--- config.mk ---
export PLATFORM = ihp-sg13g2
export DESIGN_NAME = midi_tx
export DESIGN_NICKNAME = d
export VERILOG_FILES = /design/src/rtl/midi_tx.sv
export SDC_FILE = /design/constraint.sdc
export NUM_CORES = 1
export LEC_CHECK = 0
export BUFFER_PORTS_ARGS = -buffer_cell sg13g2_buf_2
export CORE_ASPECT_RATIO = 1.4
export CORE_MARGIN = 17
export CORE_UTILIZATION = 52
export DETAILED_ROUTE_END_ITERATION = 6
export GPL_TIMING_DRIVEN = 0
export HOLD_SLACK_MARGIN = 0.12
export PLACE_DENSITY = 0.88
export SLEW_MARGIN = 20
export SYNTH_ARGS = -nofsm -noshare
export SYNTH_HDL_FRONTEND = slang
export SYNTH_SLANG_ARGS = --single-unit
--- constraint.sdc ---
create_clock -name clk_i -period 1.5 [get_ports clk_i]
set_clock_uncertainty 0.2 [all_clocks]
set_input_delay 0.15 -clock clk_i [delete_from_list [all_inputs] [get_ports clk_i]]
set_output_delay 0.15 -clock clk_i [all_outputs]
set_load 0.1 [all_outputs]
--- src/rtl/midi_tx.sv ---
// -----------------------------------------------------------------------------
// midi_tx
// Builds a 3-byte MIDI Channel Voice Message (Note On / Note Off) for one fixed
// channel and shifts it out on a UART line: 8N1, LSB first.
// The three bytes go out back-to-back with no idle gap between frames.
//
// Ports
//   clk_i          system clock, rising edge
//   nrst_i         asynchronous active-low reset
//   noteOnStrb_i   one-cycle request to send Note On  (status 0x9n)
//   noteOffStrb_i  one-cycle request to send Note Off (status 0x8n); wins over
//                  Note On when both strobes arrive together
//   note_i         note number; only bits [6:0] are transmitted
//   velocity_i     7-bit velocity, sent as the third byte
//   ready_o        high while idle and able to accept a request
//   tx_o           registered MIDI serial line, idles high
//   doneStrb_o     one-cycle pulse once the last stop bit has completed
// -----------------------------------------------------------------------------
`ifndef MIDI_PAYLOAD_BITS
`define MIDI_PAYLOAD_BITS 8
`endif

module midi_tx #(
  parameter int MIDI_CHANNEL = 0,
  parameter int CLK_FREQ     = 10000000,
  parameter int BAUD         = 31250
) (
  input  logic                          clk_i,
  input  logic                          nrst_i,
  input  logic                          noteOnStrb_i,
  input  logic                          noteOffStrb_i,
  input  logic [`MIDI_PAYLOAD_BITS-1:0] note_i,
  input  logic [6:0]                    velocity_i,
  output logic                          ready_o,
  output logic                          tx_o,
  output logic                          doneStrb_o
);

  localparam int CLKS_PER_BIT = CLK_FREQ / BAUD;
  localparam int CNT_W        = (CLKS_PER_BIT > 1) ? $clog2(CLKS_PER_BIT) : 1;
  localparam logic [CNT_W-1:0] CNT_LAST = CNT_W'(CLKS_PER_BIT - 1);
  localparam logic [3:0]       CHAN     = 4'(MIDI_CHANNEL);

  localparam logic [1:0] ST_IDLE  = 2'd0;
  localparam logic [1:0] ST_START = 2'd1;
  localparam logic [1:0] ST_DATA  = 2'd2;
  localparam logic [1:0] ST_STOP  = 2'd3;

  logic [1:0]       state;
  logic             startPend;
  logic [CNT_W-1:0] baudCnt;
  logic [2:0]       bitCnt;
  logic [1:0]       byteIdx;
  logic [7:0]       shiftReg;
  logic             isNoteOn;
  logic [6:0]       noteByte;
  logic [6:0]       velByte;
  logic             accept;
  logic             bitEnd;

  // Upper payload bits of note_i are never transmitted (data bytes carry a 0 MSB).
  logic unused_note_msbs;
  assign unused_note_msbs = &{1'b0, note_i[`MIDI_PAYLOAD_BITS-1:7]};

  // startPend covers the single cycle between the accept edge and the first
  // start bit, so ready_o already drops in the cycle after acceptance.
  assign ready_o = (state == ST_IDLE) && !startPend;
  assign accept  = ready_o && (noteOnStrb_i || noteOffStrb_i);
  assign bitEnd  = (baudCnt == CNT_LAST);

  // Transmit FSM. tx_o is written only from this register block, and each
  // new line level is loaded on the same edge that enters the bit, so the
  // baud counter restarts at every bit boundary and cannot drift.
  always_ff @(posedge clk_i or negedge nrst_i) begin
    if (!nrst_i) begin
      state      <= ST_IDLE;
      startPend  <= 1'b0;
      baudCnt    <= '0;
      bitCnt     <= '0;
      byteIdx    <= '0;
      shiftReg   <= '0;
      isNoteOn   <= 1'b0;
      noteByte   <= '0;
      velByte    <= '0;
      tx_o       <= 1'b1;
      doneStrb_o <= 1'b0;
    end else begin
      doneStrb_o <= 1'b0;

      if (accept) begin
        startPend <= 1'b1;
        isNoteOn  <= noteOnStrb_i && !noteOffStrb_i;
        noteByte  <= note_i[6:0];
        velByte   <= velocity_i;
      end

      case (state)
        ST_IDLE: begin
          if (startPend) begin
            startPend <= 1'b0;
            state     <= ST_START;
            tx_o      <= 1'b0;
            baudCnt   <= '0;
            byteIdx   <= '0;
            shiftReg  <= {(isNoteOn ? 4'h9 : 4'h8), CHAN};
          end
        end

        ST_START: begin
          if (bitEnd) begin
            baudCnt <= '0;
            bitCnt  <= '0;
            state   <= ST_DATA;
            tx_o    <= shiftReg[0];
          end else begin
            baudCnt <= baudCnt + 1'b1;
          end
        end

        ST_DATA: begin
          if (bitEnd) begin
            baudCnt <= '0;
            if (bitCnt == 3'd7) begin
              state <= ST_STOP;
              tx_o  <= 1'b1;
            end else begin
              shiftReg <= {1'b0, shiftReg[7:1]};
              tx_o     <= shiftReg[1];
              bitCnt   <= bitCnt + 3'd1;
            end
          end else begin
            baudCnt <= baudCnt + 1'b1;
          end
        end

        ST_STOP: begin
          if (bitEnd) begin
            baudCnt <= '0;
            if (byteIdx < 2'd2) begin
              byteIdx  <= byteIdx + 2'd1;
              shiftReg <= (byteIdx == 2'd0) ? {1'b0, noteByte} : {1'b0, velByte};
              state    <= ST_START;
              tx_o     <= 1'b0;
            end else begin
              state      <= ST_IDLE;
              tx_o       <= 1'b1;
              doneStrb_o <= 1'b1;
            end
          end else begin
            baudCnt <= baudCnt + 1'b1;
          end
        end

        default: state <= ST_IDLE;
      endcase
    end
  end

endmodule

==> results of run 1 <==
## registers in the layout, summed over array words and instances (netlist names)
signal	flops
bitCnt	3
state	2
shiftReg	8
startPend	1
tx_o	1
doneStrb_o	1
byteIdx	2
baudCnt	9
velByte	7
noteByte	7
isNoteOn	1
## worst max path at each step
stage	start	to	slack [ns]	cells after the start
after floorplan	baudCnt[0]$_DFFE_PN0P_	shiftReg[4]$_DFFE_PN0P_	0.08	6
after CTS	baudCnt[2]$_DFFE_PN0P_	bitCnt[2]$_DFFE_PN0P_	0.002	6
after global routing	baudCnt[2]$_DFFE_PN0P_	baudCnt[8]$_DFFE_PN0P_	-0.12	7
final	baudCnt[2]$_DFFE_PN0P_	baudCnt[8]$_DFFE_PN0P_	-0.06	7
after detailed placement	state[0]$_DFFE_PN0P_	velByte[4]$_DFFE_PN0P_	-0.39	9
after global placement	baudCnt[0]$_DFFE_PN0P_	shiftReg[3]$_DFFE_PN0P_	-0.10	5
## repair_timing
| item | in CTS | in global routing |
|---|---|---|
| endpoints found under the hold margin | 28 | 0 |
| hold buffers | 28 | 0 |
| setup buffers | 5 | 13 |
| endpoints found under the setup margin | 38 | 31 |
| gates cloned | 0 | 0 |
| gates resized for setup | 15 | 13 |
| pin swaps | 3 | 9 |
## power by group
group          internal (mW)  switching (mW)
combinational          0.433           0.365
clock                  0.233           0.274
sequential              1.95           0.157
## metrics by stage
step	instances	hold slack, ns	cell area [sq um]
global route	308	0.132	4970
CTS	296	0.121	4810
detailed placement	249	0.0855	4070
finish	308	0.114	4970
global placement	232	0.0810	3950
floorplan	212	0.0215	3770
## critical path, cell delays in order (launching register included)
cell and delay (ns):
dfrbpq_2 0.22, nand4_1 0.23, or2_2 0.22, buf_1 0.09, buf_1 0.08, o21ai_1 0.16
a22oi_1 0.13, o21ai_1 0.10
## kinds of logic (layout without fill, tap and decap cells)
kind of cell / Yosys count / count (layout) / share of synthesized area [%]
AO/OA/AOI/OAI: 56 / 56 / 13.9
XOR/XNOR: 3 / 3 / 1.16
buffers and inverters: 18 / 114 / 3.42
flip-flops: 42 / 42 / 54.7
multiplexers: 19 / 19 / 9.16
AND/OR/NAND/NOR: 74 / 74 / 17.7
## layout by cell type (no fill, tap or decap), drive strengths merged, types with 2 or more instances in the layout
master       Yosys  routed
and4             2       2
nor3             5       5
nand2           20      20
nand3b           2       2
xnor2            2       2
dlygate4sd3      0      28
nand2b          10      10
dfrbpq          42      42
mux2            19      19
a21o             3       3
nand4            4       4
buf             13      75
nand3           10      10
o21ai           36      36
nor2b            2       2
or2              4       4
nor2            11      11
inv              5      11
a21oi           14      14
a22oi            3       3
nor4             2       2
## final cells by class
type	instances	area, sq um
Sequential cell	42	2060
Clock inverter	6	32.7
Timing Repair Buffer	83	1010
Clock buffer	9	131
Buffer	11	109
Multi-Input combinational cell	152	1600
Inverter	5	27.2
Fill cell	273	2060
## routing by layer
| layer | up-vias | global-route usage, % | part of all wire, % |
|---|---|---|---|
| Metal5 | - | 0 | 0.13 |
| Metal3 | 180 | 9.93 | 34 |
| Metal4 | 2 | 0.779 | 12 |
| Metal1 | 963 | - | - |
| Metal2 | 1021 | 24.9 | 53 |
==> key figures, run 1 <==
Clocking
  • CTS Buf Count: 9
  • Clk sinks: 42
  • Root Driver: buf_4
  • Clock transition at the registers of the reported paths: 0.05 ns
  • Clock latency on the worst-skew pair: 0.23 ns
  • Htree depth: 3
  • CTS tree: built
  • Clk buf depth: 2

Timing
  • Slew @ Worst Pin: 0.295 ns
  • Period utilization: 104%
  • Final hold violation count: 0
  • Tmin final: 1.56 ns
  • Max Fclk: 642 MHz
  • Setup TNS Final: -0.232 ns
  • Setup ws final: -0.0572 ns
  • Endpoints failing setup: 9
  • Max-slew violations: 0
  • Slew HR: 88.3%
  • Max-fanout violation count: 0

Drt
  • Drt first pass iters: 4
  • Residual DRC count: 0
  • Routed vias/inst: 7.03
  • DR vias: 2166
  • Wl on Metal2: 4.92 mm
  • Total wire length: 9.21 mm
  • Wire per inst: 29.9 um
  • Antenna viol nets, final: 0
  • WL Metal3: 3.15 mm
  • Initial DRC count: 352
  • Metal4 wire length: 1.13 mm

Worst hold path
  • HP Class: reg -> reg
  • Hold Path Stages: 2
  • Min-delay src: isNoteOn$_DFFE_PN0P_
  • Hold path endpoint: isNoteOn$_DFFE_PN0P_

Outcome
  • Status: complete, but fails checks
  • Failing checks: setup timing

Synthesis
  • Synth top area share: 54.7%
  • Synth unique cells: 26
  • Sequential area share after synthesis: 54.7%
  • Top cells by count, synth: dfrbpq_1, o21ai_1, nand2_1, mux2_1, a21oi_1
  • Post-synthesis net count: 231
  • Most frequent cell after synthesis: dfrbpq_1
  • Yosys warnings: 1
  • Ranking of synthesized cells by area: dfrbpq_1, mux2_1, o21ai_1, nand2_1, a21oi_1
  • Post-Syn Area: 0.00376 sq mm
  • Cells after synthesis: 212
  • Post-synth top area cell: dfrbpq_1
  • Synthesis-stage register bit count: 42
  • Top_reg_cell synth: dfrbpq_1
  • Synthesized area per cell: 17.8 sq um

Worst setup path
  • CP endpoint kind: flip-flop
  • CP Max Fanout: 4
  • Arr. time, crit path: 1.46 ns
  • Reg-to-reg startpoint: baudCnt[2]$_DFFE_PN0P_
  • CP Launch Type: flip-flop
  • Crit Reg-Reg Endpoint: baudCnt[8]$_DFFE_PN0P_
  • R2r worst-path depth: 7
  • Critical Path RT: 1.40 ns
  • Critical path class: reg -> reg
  • Reg2reg setup slack: -0.06 ns

Floorplanning
  • Die Y: 135 um
  • Die W: 106 um
  • Core Region: 0.00703 sq mm
  • I/O pins: 22
  • Die Area: 0.0143 sq mm
  • Taps Inserted: 0
  • Initial Util: 53.6%
  • Num rows: 26

GRT
  • Initial antenna violation count: 0
  • Vias in the first global route: 1923
  • Global route total overflow: 0
  • GRT Overall Usage: 8.43%
  • First-pass GRT wire length: 12.9 mm
  • Pin count of the biggest net entering global routing: 9

Finish
  • Area Overhead vs Synth: 32.0%
  • Post-layout util: 70.7%
  • Fraction of layout cells with a size suffix above 1: 16.9%
  • Final net count: 323
  • Antenna diodes: 0

Placement
  • IO Port Bufs: 20
  • Post-DP HPWL: 5.15 mm
  • DP Worst Slack: -0.393 ns
  • Final GP Congestion: 0.471

Power
  • PD cells: 687 mW/mm^2
  • Max IR drop VDD: 7.73 mV
  • Final Power: 3.41 mW
  • LEAKAGE: 176 nW

Run
  • Max Cap Viol: 0
Note: power is estimated with default switching activity, not from simulation.
==> inputs of run 2 (changes only) <==
--- a/config.mk
+++ b/config.mk
@@ -8,11 +8,11 @@
 export BUFFER_PORTS_ARGS = -buffer_cell sg13g2_buf_2
 export CORE_ASPECT_RATIO = 1.4
 export CORE_MARGIN = 17
-export CORE_UTILIZATION = 52
+export CORE_UTILIZATION = 35
 export DETAILED_ROUTE_END_ITERATION = 6
 export GPL_TIMING_DRIVEN = 0
 export HOLD_SLACK_MARGIN = 0.12
-export PLACE_DENSITY = 0.88
+export PLACE_DENSITY = 0.66
 export SLEW_MARGIN = 20
 export SYNTH_ARGS = -nofsm -noshare
 export SYNTH_HDL_FRONTEND = slang
==> key figures, run 2 (same netlist as run 1, synthesis figures left out) <==
Outcome
  • Status: finished, final reports clean

Placement
  • Post-DP HPWL: 5.07 mm
  • DP Worst Slack: -0.420 ns
  • Final GP Congestion: 0.464
  • IO Port Bufs: 20
  • Post-DP Area: 0.00408 sq mm

Timing
  • Slew @ Worst Pin: 0.303 ns
  • Max Fclk: 694 MHz
  • Slew HR: 87.9%
  • Period utilization: 96.1%
  • Max-fanout violation count: 0
  • RSZ-0062 raised after global routing: yes
  • Setup ws final: 0.0592 ns
  • Final hold violation count: 0
  • Max-slew violations: 0
  • Endpoints failing setup: 0
  • Tmin final: 1.44 ns

Power
  • Sw power: 0.705 mW
  • Clock power frac: 15.0%
  • PD cells: 667 mW/mm^2
  • Sw Ratio: 21.4%
  • Max IR drop VDD: 6.03 mV
  • Power Internal: 2.59 mW
  • Final Power: 3.30 mW
  • Sequential share of power: 63.4%
  • Comb pwr share: 21.5%
  • LEAKAGE: 365 nW

Finish
  • Finished Cell Area: 0.00495 sq mm
  • Fraction of layout cells with a size suffix above 1: 17.4%
  • Max reg flops: 9
  • Most common cell after layout, fill and taps aside: dfrbpq_1
  • Area Overhead vs Synth: 31.5%
  • Largest regs: baudCnt (9), shiftReg (8)
  • Largest register by flop count: baudCnt
  • Antenna diodes: 0
  • Most frequent cells in the layout: dfrbpq_1, o21ai_1, dlygate4sd3_1, buf_1, buf_2
  • Final net count: 320

Floorplanning
  • Num rows: 31
  • I/O pins: 22
  • Die Y: 157 um
  • Die W: 122 um
  • Taps Inserted: 0
  • Initial Util: 36.8%
  • Core Region: 0.0102 sq mm
  • Die Area: 0.0191 sq mm

Drt
  • Metal4 wire length: 193 um
  • Antenna viol nets, final: 0
  • Routed vias/inst: 5.97
  • Wl on Metal2: 4.38 mm
  • Wire per inst: 23.9 um
  • Residual DRC count: 0
  • Initial DRC count: 136
  • DR vias: 1820
  • Highest routed layer: Metal4
  • Drt first pass iters: 4
  • Total wire length: 7.28 mm
  • WL Metal3: 2.70 mm

Clocking
  • Htree depth: 3
  • Clk sinks: 42
  • Clock transition at the registers of the reported paths: 0.04 ns
  • Clock latency on the worst-skew pair: 0.23 ns
  • Clk buf depth: 2
  • CTS Buf Count: 9
  • Root Driver: buf_4
  • CTS tree: built

Run
  • Max Cap Viol: 0

Worst hold path
  • Hold Path Stages: 1
  • HP Class: reg -> reg

Worst setup path
  • CP endpoint kind: primary output
  • Worst-path cell chain: buf_2 > buf_4 > or2_1 > buf_8 > nor2_2 > buf_8 > buf_16
  • Critical Path RT: 1.15 ns
  • CP max stage cell: dfrbpq_1
  • R2r worst-path depth: 7
  • Arr. time, crit path: 1.09 ns
  • CP dominant cell by count: buf_8
  • CP Max Fanout: 8
  • Critical Path Max Stage Delay: 0.17 ns
  • Critical path class: reg -> out
  • CP Launch Type: flip-flop

GRT
  • GRT Overall Usage: 5.61%
  • Initial antenna violation count: 0
  • Global route total overflow: 0
  • Pin count of the biggest net entering global routing: 9
  • Vias in the first global route: 1803
  • First-pass GRT wire length: 11.5 mm
-- run 2: cell count changes in the layout (fill, tap and decap cells not counted) --
cell	delta
buf_1	-5
buf_4	+4
buf_8	-2
buf_2	-1
dlygate4sd3_1	+1
-- run 2: what timing repair did --
action,4_1_cts,5_1_grt
resized for setup,16,12
setup buffers,4,9
pin swaps,3,3
endpoints found under the hold margin,27,0
hold buffers,29,0
cloned,0,0
setup endpoints to repair,38,27
-- run 2: power groups by stage --
stage / clock, mW / sequential [mW] / combinational [mW]
finish: 0.496 / 2.09 / 0.711
global route: 0.555 / 2.12 / 0.773
CTS: 0.507 / 2.09 / 0.669
detailed placement: 0 / 2.11 / 0.551
global placement: 0 / 2.10 / 0.518
floorplan: 0 / 2.06 / 0.421
-- run 2: per-layer routing --
metal | up-vias | GRT usage (%)
Metal1 | 964 | -
Metal2 | 822 | 16.3
Metal3 | 34 | 7.12
Metal4 | 0 | 0
Metal5 | - | 0
-- run 2: final timing paths --
path / start / endpoint / slack (ns)
hold / removal: noteByte[5]$_DFFE_PN0P_ / noteByte[5]$_DFFE_PN0P_ / 0.12
min in group asynchronous: nrst_i / state[0]$_DFFE_PN0P_ / 0.43
setup / recovery: state[0]$_DFFE_PN0P_ / ready_o / 0.06
max in group asynchronous: nrst_i / shiftReg[2]$_DFFE_PN0P_ / 0.11
hold reg to reg: noteByte[5]$_DFFE_PN0P_ / noteByte[5]$_DFFE_PN0P_ / 0.12
setup reg to reg: baudCnt[0]$_DFFE_PN0P_ / shiftReg[4]$_DFFE_PN0P_ / 0.06
-- run 2: per-stage QoR --
| step | util, % | TNS (ns) | hold slack (ns) | std cells |
|---|---|---|---|---|
| 2_1_floorplan | - | 0 | 0.0215 | 212 |
| 3_3_place_gp | 38.6 | -1.39 | 0.0791 | 232 |
| 3_5_place_dp | 39.8 | -5.85 | 0.0811 | 250 |
| 4_1_cts | 47.2 | 0 | 0.125 | 297 |
| 5_1_grt | 48.4 | -0.00633 | 0.134 | 305 |
| 6_report | 48.4 | 0 | 0.124 | 305 |
-- run 2: critical path, delay by kind of cell, from the launching register on --
| family | cells | cell delay (ns) |
|---|---|---|
| AND/OR/NAND/NOR | 2 | 0.23 |
| buffers and inverters | 5 | 0.45 |
| flip-flops | 1 | 0.17 |
-- run 2: layout make-up --
type / instances / area, sq um
Clock buffer: 9 / 131
Fill cell: 590 / 5290
Timing Repair Buffer: 80 / 973
Sequential cell: 42 / 2060
Clock inverter: 6 / 32.7
Buffer: 11 / 125
Multi-Input combinational cell: 152 / 1600
Inverter: 5 / 27.2
